File: config.mk
export PLATFORM = ihp-sg13g2
export DESIGN_NAME = load_store_unit
export DESIGN_NICKNAME = d
export VERILOG_FILES = /design/src/rtl/lsu_pkg.sv /design/src/rtl/lsu_align.sv /design/src/rtl/load_store_unit.sv
export SDC_FILE = /design/constraint.sdc
export NUM_CORES = 1
export LEC_CHECK = 0
export ABC_AREA = 1
export BUFFER_PORTS_ARGS = -buffer_cell sg13g2_buf_2
export CAP_MARGIN = 20
export CORE_UTILIZATION = 45
export DETAILED_ROUTE_END_ITERATION = 6
export PLACE_DENSITY = 0.79
export SLEW_MARGIN = 10
export SYNTH_ARGS = -nofsm -noshare
export SYNTH_HDL_FRONTEND = slang
export SYNTH_SLANG_ARGS = --single-unit
File: constraint.sdc
create_clock -name clk -period 2.6 [get_ports clk]
set_clock_uncertainty 0.2 [all_clocks]
set_input_delay 0.78 -clock clk [delete_from_list [all_inputs] [get_ports clk]]
set_output_delay 0.78 -clock clk [all_outputs]
set_load 0.05 [all_outputs]
File: src/rtl/lsu_pkg.sv
`default_nettype none
// ============================================================================
//  Module      : lsu_pkg
//  Description : Shared definitions for the load/store unit: FSM state
//                encoding, RV32I load/store size codes, the default
//                memory-ack timeout and a funct3 legality helper.
//  Revision    : 1.0 - initial release
// ============================================================================
package lsu_pkg;

    // Default number of BUSY cycles to wait for mem_ack before giving up.
    localparam int unsigned c_default_timeout = 255;

    // FSM state encoding.
    localparam logic [1:0] c_st_idle = 2'd0;
    localparam logic [1:0] c_st_busy = 2'd1;
    localparam logic [1:0] c_st_done = 2'd2;

    // RV32I load/store size/sign codes.
    localparam logic [2:0] c_f3_b  = 3'b000;
    localparam logic [2:0] c_f3_h  = 3'b001;
    localparam logic [2:0] c_f3_w  = 3'b010;
    localparam logic [2:0] c_f3_bu = 3'b100;
    localparam logic [2:0] c_f3_hu = 3'b101;

    // Stores only know B/H/W; loads additionally know the unsigned forms.
    function automatic logic funct3_supported(input logic we, input logic [2:0] f3);
        if (we) begin
            return (f3 == c_f3_b) || (f3 == c_f3_h) || (f3 == c_f3_w);
        end
        return (f3 == c_f3_b) || (f3 == c_f3_h) || (f3 == c_f3_w) ||
               (f3 == c_f3_bu) || (f3 == c_f3_hu);
    endfunction

endpackage
`default_nettype wire

File: src/rtl/lsu_align.sv
`default_nettype none
// ============================================================================
//  Module      : lsu_align
//  Description : Purely combinational lane logic for the load/store unit.
//                Decides access legality (size code + alignment), produces
//                byte enables and lane-replicated store data, and extracts /
//                extends the addressed byte or halfword of a read word.
//  Ports       : i_we, i_funct3, i_addr_lo  - access description
//                i_wdata                    - raw store data
//                i_rdata                    - raw read word from memory
//                o_legal                    - access is supported and aligned
//                o_be, o_wdata              - memory byte enables / store lanes
//                o_load_ext                 - extended load result
//  Revision    : 1.0 - initial release
// ============================================================================
module lsu_align
    import lsu_pkg::*;
#(
    parameter int DW = 32
)(
    input  logic          i_we,
    input  logic [2:0]    i_funct3,
    input  logic [1:0]    i_addr_lo,
    input  logic [DW-1:0] i_wdata,
    input  logic [DW-1:0] i_rdata,
    output logic          o_legal,
    output logic [3:0]    o_be,
    output logic [DW-1:0] o_wdata,
    output logic [DW-1:0] o_load_ext
);

    logic          w_misaligned;
    logic [DW-1:0] w_shifted;

    // funct3[1:0] carries the access size for both loads and stores.
    always_comb begin
        w_misaligned = 1'b0;
        case (i_funct3[1:0])
            2'b01:   w_misaligned = i_addr_lo[0];
            2'b10:   w_misaligned = (i_addr_lo != 2'b00);
            default: w_misaligned = 1'b0;
        endcase
        o_legal = funct3_supported(i_we, i_funct3) && !w_misaligned;
    end

    always_comb begin
        o_be    = 4'b1111;
        o_wdata = i_wdata;
        if (i_we) begin
            case (i_funct3[1:0])
                2'b00: begin
                    o_be    = 4'b0001 << i_addr_lo;
                    o_wdata = {(DW/8){i_wdata[7:0]}};
                end
                2'b01: begin
                    o_be    = 4'b0011 << i_addr_lo;
                    o_wdata = {(DW/16){i_wdata[15:0]}};
                end
                default: begin
                    o_be    = 4'b1111;
                    o_wdata = i_wdata;
                end
            endcase
        end
    end

    // Bring the addressed lane down to bit 0, then extend.
    assign w_shifted = i_rdata >> {i_addr_lo, 3'b000};

    always_comb begin
        o_load_ext = i_rdata;
        case (i_funct3)
            c_f3_b:  o_load_ext = {{(DW-8){w_shifted[7]}},   w_shifted[7:0]};
            c_f3_h:  o_load_ext = {{(DW-16){w_shifted[15]}}, w_shifted[15:0]};
            c_f3_bu: o_load_ext = {{(DW-8){1'b0}},           w_shifted[7:0]};
            c_f3_hu: o_load_ext = {{(DW-16){1'b0}},          w_shifted[15:0]};
            default: o_load_ext = i_rdata;
        endcase
    end

endmodule
`default_nettype wire

File: src/rtl/load_store_unit.sv
`default_nettype none
// ============================================================================
//  Module      : load_store_unit
//  Description : RV32I load/store unit with a simple req/ack memory port.
//                IDLE accepts a legal access (or pulses fault), BUSY holds
//                the memory request until ack or timeout, DONE presents the
//                load result for one cycle and returns to IDLE.
//  Ports       : clk, rst (async, active-low)
//                req_valid, req_we, funct3, addr, wdata - pipeline request
//                stall, load_data, load_valid, fault, timeout - to pipeline
//                mem_req, mem_we, mem_addr, mem_be, mem_wdata - to memory
//                mem_ack, mem_rdata - from memory
//  Revision    : 1.0 - initial release
// ============================================================================
module load_store_unit
    import lsu_pkg::*;
#(
    parameter int TIMEOUT = c_default_timeout,
    parameter int DW      = 32
)(
    input  logic          clk,
    input  logic          rst,
    input  logic          req_valid,
    input  logic          req_we,
    input  logic [2:0]    funct3,
    input  logic [DW-1:0] addr,
    input  logic [DW-1:0] wdata,
    output logic          stall,
    output logic [DW-1:0] load_data,
    output logic          load_valid,
    output logic          fault,
    output logic          timeout,
    output logic          mem_req,
    output logic          mem_we,
    output logic [DW-1:0] mem_addr,
    output logic [3:0]    mem_be,
    output logic [DW-1:0] mem_wdata,
    input  logic          mem_ack,
    input  logic [DW-1:0] mem_rdata
);

    // The counter only needs to reach TIMEOUT-1 (the last BUSY cycle).
    localparam int              c_cnt_w    = (TIMEOUT < 2) ? 1 : $clog2(TIMEOUT);
    localparam logic [c_cnt_w-1:0] c_cnt_last = c_cnt_w'(TIMEOUT - 1);

    logic [1:0]         r_state;
    logic               r_we;
    logic [2:0]         r_funct3;
    logic [DW-1:0]      r_addr;
    logic [DW-1:0]      r_wdata;
    logic [c_cnt_w-1:0] r_cnt;
    logic [DW-1:0]      r_load_data;
    logic               r_load_valid;
    logic               r_fault;
    logic               r_timeout;

    logic               w_idle;
    logic               w_busy;
    logic               w_sel_we;
    logic [2:0]         w_sel_funct3;
    logic [1:0]         w_sel_addr_lo;
    logic [DW-1:0]      w_sel_wdata;
    logic               w_legal;
    logic [3:0]         w_be;
    logic [DW-1:0]      w_lane_wdata;
    logic [DW-1:0]      w_load_ext;

    assign w_idle = (r_state == c_st_idle);
    assign w_busy = (r_state == c_st_busy);

    // One align instance serves both phases: in IDLE it judges the incoming
    // request, afterwards it works from the captured request so memory-side
    // outputs stay stable for the whole BUSY period.
    assign w_sel_we      = w_idle ? req_we     : r_we;
    assign w_sel_funct3  = w_idle ? funct3     : r_funct3;
    assign w_sel_addr_lo = w_idle ? addr[1:0]  : r_addr[1:0];
    assign w_sel_wdata   = w_idle ? wdata      : r_wdata;

    lsu_align #(
        .DW (DW)
    ) u_align (
        .i_we       (w_sel_we),
        .i_funct3   (w_sel_funct3),
        .i_addr_lo  (w_sel_addr_lo),
        .i_wdata    (w_sel_wdata),
        .i_rdata    (mem_rdata),
        .o_legal    (w_legal),
        .o_be       (w_be),
        .o_wdata    (w_lane_wdata),
        .o_load_ext (w_load_ext)
    );

    assign stall      = (w_idle && req_valid && w_legal) || w_busy;
    assign mem_req    = w_busy;
    assign mem_we     = w_busy && r_we;
    assign mem_addr   = w_busy ? {r_addr[DW-1:2], 2'b00} : '0;
    assign mem_be     = w_busy ? w_be : 4'b0000;
    assign mem_wdata  = (w_busy && r_we) ? w_lane_wdata : '0;
    assign load_data  = r_load_data;
    assign load_valid = r_load_valid;
    assign fault      = r_fault;
    assign timeout    = r_timeout;

    always_ff @(posedge clk or negedge rst) begin
        if (!rst) begin
            r_state      <= c_st_idle;
            r_we         <= 1'b0;
            r_funct3     <= 3'b000;
            r_addr       <= '0;
            r_wdata      <= '0;
            r_cnt        <= '0;
            r_load_data  <= '0;
            r_load_valid <= 1'b0;
            r_fault      <= 1'b0;
            r_timeout    <= 1'b0;
        end else begin
            r_fault      <= 1'b0;
            r_timeout    <= 1'b0;
            r_load_valid <= 1'b0;
            case (r_state)
                c_st_idle: begin
                    if (req_valid) begin
                        if (w_legal) begin
                            r_we     <= req_we;
                            r_funct3 <= funct3;
                            r_addr   <= addr;
                            r_wdata  <= wdata;
                            r_cnt    <= '0;
                            r_state  <= c_st_busy;
                        end else begin
                            r_fault  <= 1'b1;
                        end
                    end
                end
                c_st_busy: begin
                    // An ack on the final counted cycle still wins over timeout.
                    if (mem_ack) begin
                        if (!r_we) begin
                            r_load_data <= w_load_ext;
                        end
                        r_load_valid <= !r_we;
                        r_state      <= c_st_done;
                    end else if (r_cnt == c_cnt_last) begin
                        r_timeout    <= 1'b1;
                        r_load_data  <= '0;
                        r_load_valid <= !r_we;
                        r_state      <= c_st_done;
                    end else begin
                        r_cnt <= r_cnt + c_cnt_w'(1);
                    end
                end
                c_st_done: begin
                    r_state <= c_st_idle;
                end
                default: begin
                    r_state <= c_st_idle;
                end
            endcase
        end
    end

endmodule
`default_nettype wire

# --- Word level (Yosys, flattened, before mapping) ---
# Index checks and enable logic that the tools add are counted.
word_totals:
  register_bits: 113
  input_bits: 104
  output_inout_bits: 106
classes:
  n_addsub: 1
  shift: 3
  n_mux: 38
  n_eq_ne: 14
  reduce_logical: 21
ops:
  columns: ["op", "count"]
  rows:
  - ["$mux 32", 7]
  - ["$pmux 32 s4", 1]
  - ["$pmux 32 s2", 1]
  - ["$mux 8", 4]
  - ["$shr 32x5->16", 1]
  - ["$pmux 8 s2", 1]
  - ["$mux 1", 13]
  - ["$mux 2", 5]
  - ["$reduce_and 3->1", 3]
  - ["$add 8x1->8 const B", 1]
  - ["$eq 8x8->1 const B", 1]
  - ["$mux 4", 2]
  - ["$ne 2x2->1 const B", 4]
  - ["$pmux 4 s2", 1]
  - ["$eq 3x3->1 const B", 2]
  - ["$reduce_bool 2->1", 3]
  - ["$logic_or 1x1->1", 5]
  - ["$reduce_and 5->1", 1]
  - ["$eq 2x1->1 const B", 2]
  - ["$logic_and 1x1->1", 4]
  - ["$logic_not 2->1", 2]
  - ["$pmux 2 s2", 1]
  - ["$shl 1x2->4 const A", 1]
  - ["$shl 2x2->4 const A", 1]
  - ["9 further kinds", 10]

# --- Depth between registers and ports, before layout ---
# Gate-level depths: netlist of run 1.
logic_depth:
  word_depth: 12
  mapped_depth: 15
  mapped_depth_nobuf: 14

# --- Modules after synthesis ---
# From an unflattened synthesis of run 1, not the netlist that was laid out.
hier_totals:
  cells_unflattened: 877
  area_unflattened_um2: 12400.9
by_module_without_submodules:
  columns: ["module", "area_per_inst_um2", "seq_area_each_um2", "cells_each", "instances"]
  rows:
  - ["load_store_unit", 10028.2, 5535.7, 613, 1]
  - ["lsu_align", 2372.7, 0.0, 264, 1]

# --- Worst setup path before layout of run 1 ---
# OpenSTA, ideal clock, no wires.
synth_timing:
  path_type: "register to output"
  from: "register r_state[0]"
  to: "output port mem_wdata[18]"
  t_required_ps: 1620
  stages_incl_launch_ff: 9
  arrival_ps: 1855
  path_slack_ps: -235
  cell_sequence: "dfrbpq_1 -> inv_1 -> nor2_1 -> inv_1 -> nor2_1 -> inv_1 -> buf_1 -> a21o_1 -> a21oi_1"
synth_via:
  word_cells_on_any_way: 11
synth_rtl:
  columns: ["item", "line_no", "text"]
  rows:
  - ["from (decl)", "load_store_unit.sv:46", "logic [1:0] r_state;"]
  - ["from (signal assigned)", "load_store_unit.sv:106", "r_state <= c_st_idle;"]
  - ["from (signal assigned)", "load_store_unit.sv:129", "r_state <= c_st_busy;"]
  - ["from (signal assigned)", "load_store_unit.sv:142", "r_state <= c_st_done;"]
  - ["$eq 2x1->1", "load_store_unit.sv:69", "assign w_busy = (r_state == c_st_busy);"]
  - ["via mem_req", "load_store_unit.sv:33", "output logic mem_req,"]
  - ["$logic_and 1x1->1", null, null]
  - ["via mem_we", "load_store_unit.sv:34", "output logic mem_we,"]
  - ["$mux 32", "load_store_unit.sv:98", "assign mem_wdata = (w_busy && r_we) ? w_lane_wdata : '0;"]
  - ["to (decl)", "load_store_unit.sv:37", "output logic [DW-1:0] mem_wdata,"]
# The timed path passes the listed nets, and every way through them passes these cells.

# --- Final worst setup path of run 1 ---
layout_timing:
  from: "input port funct3[0]"
  to: "output port mem_wdata[10]"
layout_via:
  elab_chain_cells: 5
  word_cells_on_any_way: 6
layout_lines:
  columns: ["item", "line_no", "text"]
  rows:
  - ["from (decl)", "load_store_unit.sv:25", "input logic [2:0] funct3,"]
  - ["$mux 3 *", "load_store_unit.sv:75", "assign w_sel_funct3 = w_idle ? funct3 : r_funct3;"]
  - ["$eq 2x1->1 / $logic_not 2->1 (equally long branches)", "lsu_align.sv:50", "case (i_funct3[1:0])"]
  - ["$pmux 32 s2 *", "lsu_align.sv:50", null]
  - ["$mux 32 *", "lsu_align.sv:49", "if (i_we) begin"]
  - ["$mux 32 *", "load_store_unit.sv:98", null]
# Every way passes the cells marked *; elsewhere a longest branch is shown, timed or not.

==> results of run 1 <==
worst max-delay path: stages:
cell and delay, ns:
buf_16 0.05, inv_8 0.02, nand2_2 0.03, o21ai_1 0.08, buf_2 0.11, nor2_2 0.08
buf_8 0.10, nand2_1 0.06, o21ai_1 0.07, nand2_2 0.10, a21oi_2 0.12, buf_8 0.11
how the worst max path moves through the flow:
stage	from	end	slack, ns	cells past startpoint
after floorplan	addr[1]	stall	-0.07	11
after global placement	funct3[0]	mem_wdata[29]	-0.11	10
after detailed placement	funct3[0]	stall	-0.13	10
after CTS	funct3[0]	mem_wdata[31]	-0.01	10
after global routing	r_state[0]$_DFFE_PN0P_	mem_wdata[10]	-0.18	11
final	funct3[0]	mem_wdata[10]	-0.09	12
logic make-up (layout without fill, tap and decap cells):
logic type,after synthesis,after routing,synth area share (%)
AO/OA/AOI/OAI,196,196,15.6
buffers and inverters,152,525,9.70
flip-flops,113,113,47.0
other,1,2,0.0617
AND/OR/NAND/NOR,417,417,27.6
repair_timing:
item	4_1_cts	5_1_grt
setup buffers	21	14
setup endpoints to repair	43	66
pin swaps	19	21
gates resized for setup	70	51
per-layer routing:
metal	share of wire (%)	vias to the layer above
Metal1	-	3605
Metal2	50	3120
Metal3	44	244
Metal4	5.2	8
Metal5	0.20	-
flip-flops by register name, summed over array words and instances, names as in the netlist:
| signal | count |
|---|---|
| fault | 1 |
| load_data | 32 |
| load_valid | 1 |
| r_addr | 32 |
| r_cnt | 8 |
| r_funct3 | 3 |
| r_state | 2 |
| r_wdata | 32 |
| r_we | 1 |
| timeout | 1 |
cell usage in the layout, fill, tap and decap left out:
| master | synthesis | layout |
|---|---|---|
| nand2_1 | 282 | 267 |
| inv_2 | 1 | 2 |
| nor2b_1 | 34 | 34 |
| nor2_1 | 41 | 37 |
| a21o_1 | 7 | 7 |
| dfrbpq_2 | 0 | 2 |
| nand2b_1 | 9 | 9 |
| buf_8 | 11 | 63 |
| inv_4 | 0 | 2 |
| nand3_1 | 24 | 24 |
| buf_1 | 26 | 123 |
| nand2_2 | 14 | 29 |
| buf_4 | 2 | 15 |
| a21oi_1 | 53 | 19 |
| nor3_2 | 1 | 2 |
| a21oi_2 | 0 | 34 |
| inv_1 | 99 | 109 |
| nor3_1 | 2 | 1 |
| o21ai_1 | 119 | 119 |
| buf_16 | 0 | 18 |
| inv_8 | 0 | 2 |
| dfrbpq_1 | 113 | 111 |
| and3_1 | 1 | 1 |
| nand4_1 | 2 | 2 |
| nor4_1 | 2 | 2 |
| tielo | 1 | 2 |
| nor2_2 | 5 | 9 |
| a22oi_1 | 17 | 17 |
| buf_2 | 13 | 191 |
area by class of cell:
cell class / instances / share of cell area, %
Clock inverter: 15 / 0.489
Tie cell: 2 / 0.0869
Clock buffer: 49 / 9.00
Inverter: 100 / 3.50
Timing Repair Buffer: 361 / 21.8
Multi-Input combinational cell: 613 / 32.0
Sequential cell: 113 / 33.1
metrics by stage:
stage,util [%],instance area [µm²],hold WS [ns]
global placement,55.6,14200,0.0758
detailed placement,55.6,14200,0.0801
floorplan,-,12000,0.0652
global route,65.3,16700,0.0918
finish,65.3,16700,0.0819
CTS,64.0,16400,0.0871
report_power, final:
part           total, mW  internal (mW)  switching, mW
Sequential          3.67           3.42          0.253
Combinational       4.35           1.60           2.76
Clock               2.54           1.84          0.700
==> run summary, run 1 <==
status = finished, violations left
failing checks = max-fanout violations, negative setup slack
cts bufs inserted = 49
GR Util Metal3 = 16.0%
first-pass GRT wire length = 45700 µm
setup_tns = -1.05 ns
number of global-route vias before repair = 6836
Pleak = 695 nW
post-DP HPWL = 23100 µm
max-fanout violation count = 1
die area = 38700 µm²
post-layout total power = 10.6 mW
dpl cells = 1159
Primary FF master, synth = dfrbpq_1
clock-pin slew on the worst setup and hold paths = 0.02 ns
num tapcells = 0
pre-CTS setup slack = -0.129 ns
CTS tree = done
H-tree depth = 5
Max Buffers Root-to-Sink = 3
max_cap viols = 0
Worst-Margin Slew = 0.260 ns
# clock sinks = 113
Register Area = 5540 µm²
highest clock rate = 0.371 GHz
routability cong. = 0.546
worst r2r path cells = 23
sequential cell area fraction in the yosys report = 47.0%
most common library cells after synthesis = nand2_1, o21ai_1, dfrbpq_1
n_diodes = 0
GR Util Metal4 = 0.206%
Synth Warn # = 1
worst vdd ir = 13800 µV
final net count = 1344
crit end category = output port
share of post-route cells with drive strength above 1 = 29.4%
Post-Route WL = 30000 µm
Area Overhead vs Synth = 42.0%
First-pass DRT Iterations = 5
Initial Utilization = 46.0%
Die Width = 197 µm
Overflow after GRT = 0
core area = 25600 µm²
GR Util All Layers = 10.2%
area of the multi-input gates = 5350 µm²
Crit Path Class = input port to output port
remaining antenna violation count = 0
WL per Instance = 23.9 µm
post-synthesis register bit count = 113
hold crit path type = register to register
post-DR vias/cell = 5.57
Fillers = 1289
GR peak layer = Metal2
relative max-transition margin = 89.6%
antenna violations before repair = 0
Metal3 WL post-DR = 13300 µm
synth unique cells = 24
CP Launch Type = input port
HP Start = r_addr[30]$_DFFE_PN0P_
final setup vio count = 22
row cnt = 42
Hold Path End = r_addr[30]$_DFFE_PN0P_
die height = 197 µm
Residual DRC = 0
critical path arrival = 1.71 ns
WL Metal2 = 15100 µm
Post-Layout Cell Count = 1253
beginning of the worst register-to-register path = r_state[0]$_DFFE_PN0P_
Yosys top cell area share = 47.0%
Period minus WS final = 2.69 ns
Req. time, crit path = 1.62 ns
Post-Syn Instances = 879
top cells by area, synth = dfrbpq_1, nand2_1, o21ai_1
drt initial violations = 433
final hold viol count = 0
setup ws final = -0.0927 ns
I/O Pins = 210
GR Util Metal2 = 25.5%
Hold Path Stages = 2
post-synth top area cell = dfrbpq_1
unrepaired setup endpoints after global routing = true
Clk Latency, worst-skew pair = 0.36 ns
via count = 6977
power density over the cells = 632 nW/µm²
Metal4 wire length = 1550 µm
root buf cell = buf_8
crit path max fanout = 8
syn_area_per_cell = 13.4 µm²
PortBufs = 207
Slew Viols, Final = 0
most frequent cell after synthesis = nand2_1
Netlist Area Pre-Place = 11800 µm²
Tcrit/Tclk final = 104%
largest net degree at the start of global routing = 17
CTS Hold Buffers Added = 0
Critical R2R Capture = load_data[31]$_DFFE_PN0P_
r2r setup slk = 0.25 ns
(Power assumes the default switching activity.)
==> run 2: changes to the inputs <==
- PLACE_DENSITY: 0.79 -> 0.75
- clock period: 2.6 -> 2.65 ns (I/O delays scaled with it)
==> run 2 against run 1 <==
  * The flow still finishes with violations (max-fanout violations, negative setup slack)
  * Critical path depth is the same
  * Sequential power is 2% lower
  * Via count is 3.3% higher
  * Combinational power is 4% higher
  * Utilization up 2.1 points
  * Setup slack worse by 0.026 ns
  * Global-route usage increased by 0.40 points
  * Largest cell class unchanged
==> run summary, run 2 (same netlist as run 1, synthesis figures left out) <==
row cnt = 42
most used cell, CP = nand2_2
Slew Viols, Final = 0
root buf cell = buf_8
Crit-path slowest cell = buf_8
status = finished, violations left
Fillers = 1263
crit path cell chain = buf_16 -> inv_8 -> nand2_2 -> o21ai_1 -> buf_2 -> nor2_2 -> buf_8 -> nand2_2 -> o21ai_1 -> nand2_2 -> a21oi_2 -> buf_8
GR Util All Layers = 10.6%
n_diodes = 0
post-DP HPWL = 23300 µm
Req. time, crit path = 1.66 ns
cts bufs inserted = 49
max_cap viols = 0
die area = 38700 µm²
CP max stage delay = 0.13 ns
highest clock rate = 0.361 GHz
Worst-Margin Slew = 0.254 ns
largest net degree at the start of global routing = 17
first-pass GRT wire length = 47200 µm
pre-CTS setup slack = -0.190 ns
Area Overhead vs Synth = 46.5%
First-pass DRT Iterations = 5
dpl cells = 1169
Critical R2R Capture = load_data[18]$_DFFE_PN0P_
via count = 7210
Initial Utilization = 46.0%
power density over the cells = 618 nW/µm²
# clock sinks = 113
Overflow after GRT = 0
share of post-route cells with drive strength above 1 = 30.2%
Post-Layout Cell Count = 1282
Post-Place Cell Area = 14300 µm²
Tcrit/Tclk final = 104%
worst r2r path cells = 26
Pleak = 676 nW
Setup crit end = mem_wdata[10]
critical path arrival = 1.77 ns
clock-pin slew on the worst setup and hold paths = 0.02 ns
final setup vio count = 18
final hold viol count = 0
post-DR vias/cell = 5.62
worst vdd ir = 13800 µV
CP Launch Type = input port
most frequent cells in the layout = nand2_1, buf_2, buf_1
Crit. Startpoint = funct3[0]
final net count = 1373
I/O Pins = 210
H-tree depth = 5
CTS Hold Buffers Added = 0
Clk Latency, worst-skew pair = 0.37 ns
r2r setup slk = 0.20 ns
crit end category = output port
Residual DRC = 0
setup ws final = -0.119 ns
failing checks = max-fanout violations, negative setup slack
number of global-route vias before repair = 7176
crit path max fanout = 8
unrepaired setup endpoints after global routing = true
remaining antenna violation count = 0
most common cell after layout, fill and taps aside = nand2_1
CTS tree = done
Period minus WS final = 2.77 ns
post-route cell area = 17200 µm²
WL per Instance = 24.6 µm
num tapcells = 0
antenna violations before repair = 0
relative max-transition margin = 89.9%
Post-Route WL = 31600 µm
max-fanout violation count = 1
core area = 25600 µm²
beginning of the worst register-to-register path = r_state[1]$_DFFE_PN0P_
hold crit path type = register to register
Die Width = 197 µm
final hold slack = 0.0837 ns
Max Buffers Root-to-Sink = 3
drt initial violations = 506
die height = 197 µm
routability cong. = 0.543
PortBufs = 207
Crit Path Class = input port to output port
-- run 2: cell types whose count changed in the layout (fill, tap and decap cells not counted), sizes merged --
cell,before,now
buf,410,439
-- run 2: area by class of cell --
| type | count | area (µm²) | area share [%] |
|---|---|---|---|
| inverter | 100 | 617 | 3.58 |
| clock inverter | 15 | 81.6 | 0.474 |
| tie | 2 | 14.5 | 0.0842 |
| clock buffer | 49 | 1500 | 8.73 |
| multi-input combinational | 613 | 5370 | 31.2 |
| timing repair buffer | 390 | 4110 | 23.8 |
| sequential | 113 | 5540 | 32.1 |
-- run 2: through the flow --
step           total power, mW  setup TNS, ns  util, %
6_report                  10.6          -1.26     67.3
5_1_grt                   11.2          -2.75     67.3
2_1_floorplan             6.30        -0.0531        -
3_3_place_gp              7.28          -3.19     56.0
4_1_cts                   10.2        -0.0238     65.2
3_5_place_dp              7.35          -4.57     56.0
-- run 2: routing by layer --
metal   routed length, µm  vias to the layer above  GRT usage, %
Metal3              13800                      270          16.8
Metal4               2070                        6         0.951
Metal1                  -                     3681             -
Metal2              15600                     3253          25.6
Metal5                 61                        -             0
-- run 2: worst max-delay path: cells and delay by family --
kind / cells / cell delay [ns]
simple gates: 4 / 0.29
compound gates: 3 / 0.26
buf+inv: 5 / 0.43
-- run 2: worst min-delay path by stage --
stage	startpoint	end	depth (start not counted)	slack (ns)
2_1_floorplan	r_addr[18]$_DFFE_PN0P_	r_addr[18]$_DFFE_PN0P_	2	0.07
3_3_place_gp	r_addr[24]$_DFFE_PN0P_	r_addr[24]$_DFFE_PN0P_	2	0.08
3_5_place_dp	r_addr[5]$_DFFE_PN0P_	r_addr[5]$_DFFE_PN0P_	2	0.08
4_1_cts	r_addr[30]$_DFFE_PN0P_	r_addr[30]$_DFFE_PN0P_	2	0.09
5_1_grt	r_addr[30]$_DFFE_PN0P_	r_addr[30]$_DFFE_PN0P_	2	0.1
6_report	r_addr[22]$_DFFE_PN0P_	r_addr[22]$_DFFE_PN0P_	2	0.08
-- run 2: what timing repair did --
item / CTS / global route
gates resized for setup: 78 / 74
endpoints found under the setup margin: 45 / 68
setup buffers: 41 / 19
pin swaps: 15 / 27
-- run 2: power breakdown --
group	switching (mW)	internal (mW)
Combinational	2.80	1.74
Sequential	0.244	3.35
Clock	0.706	1.80
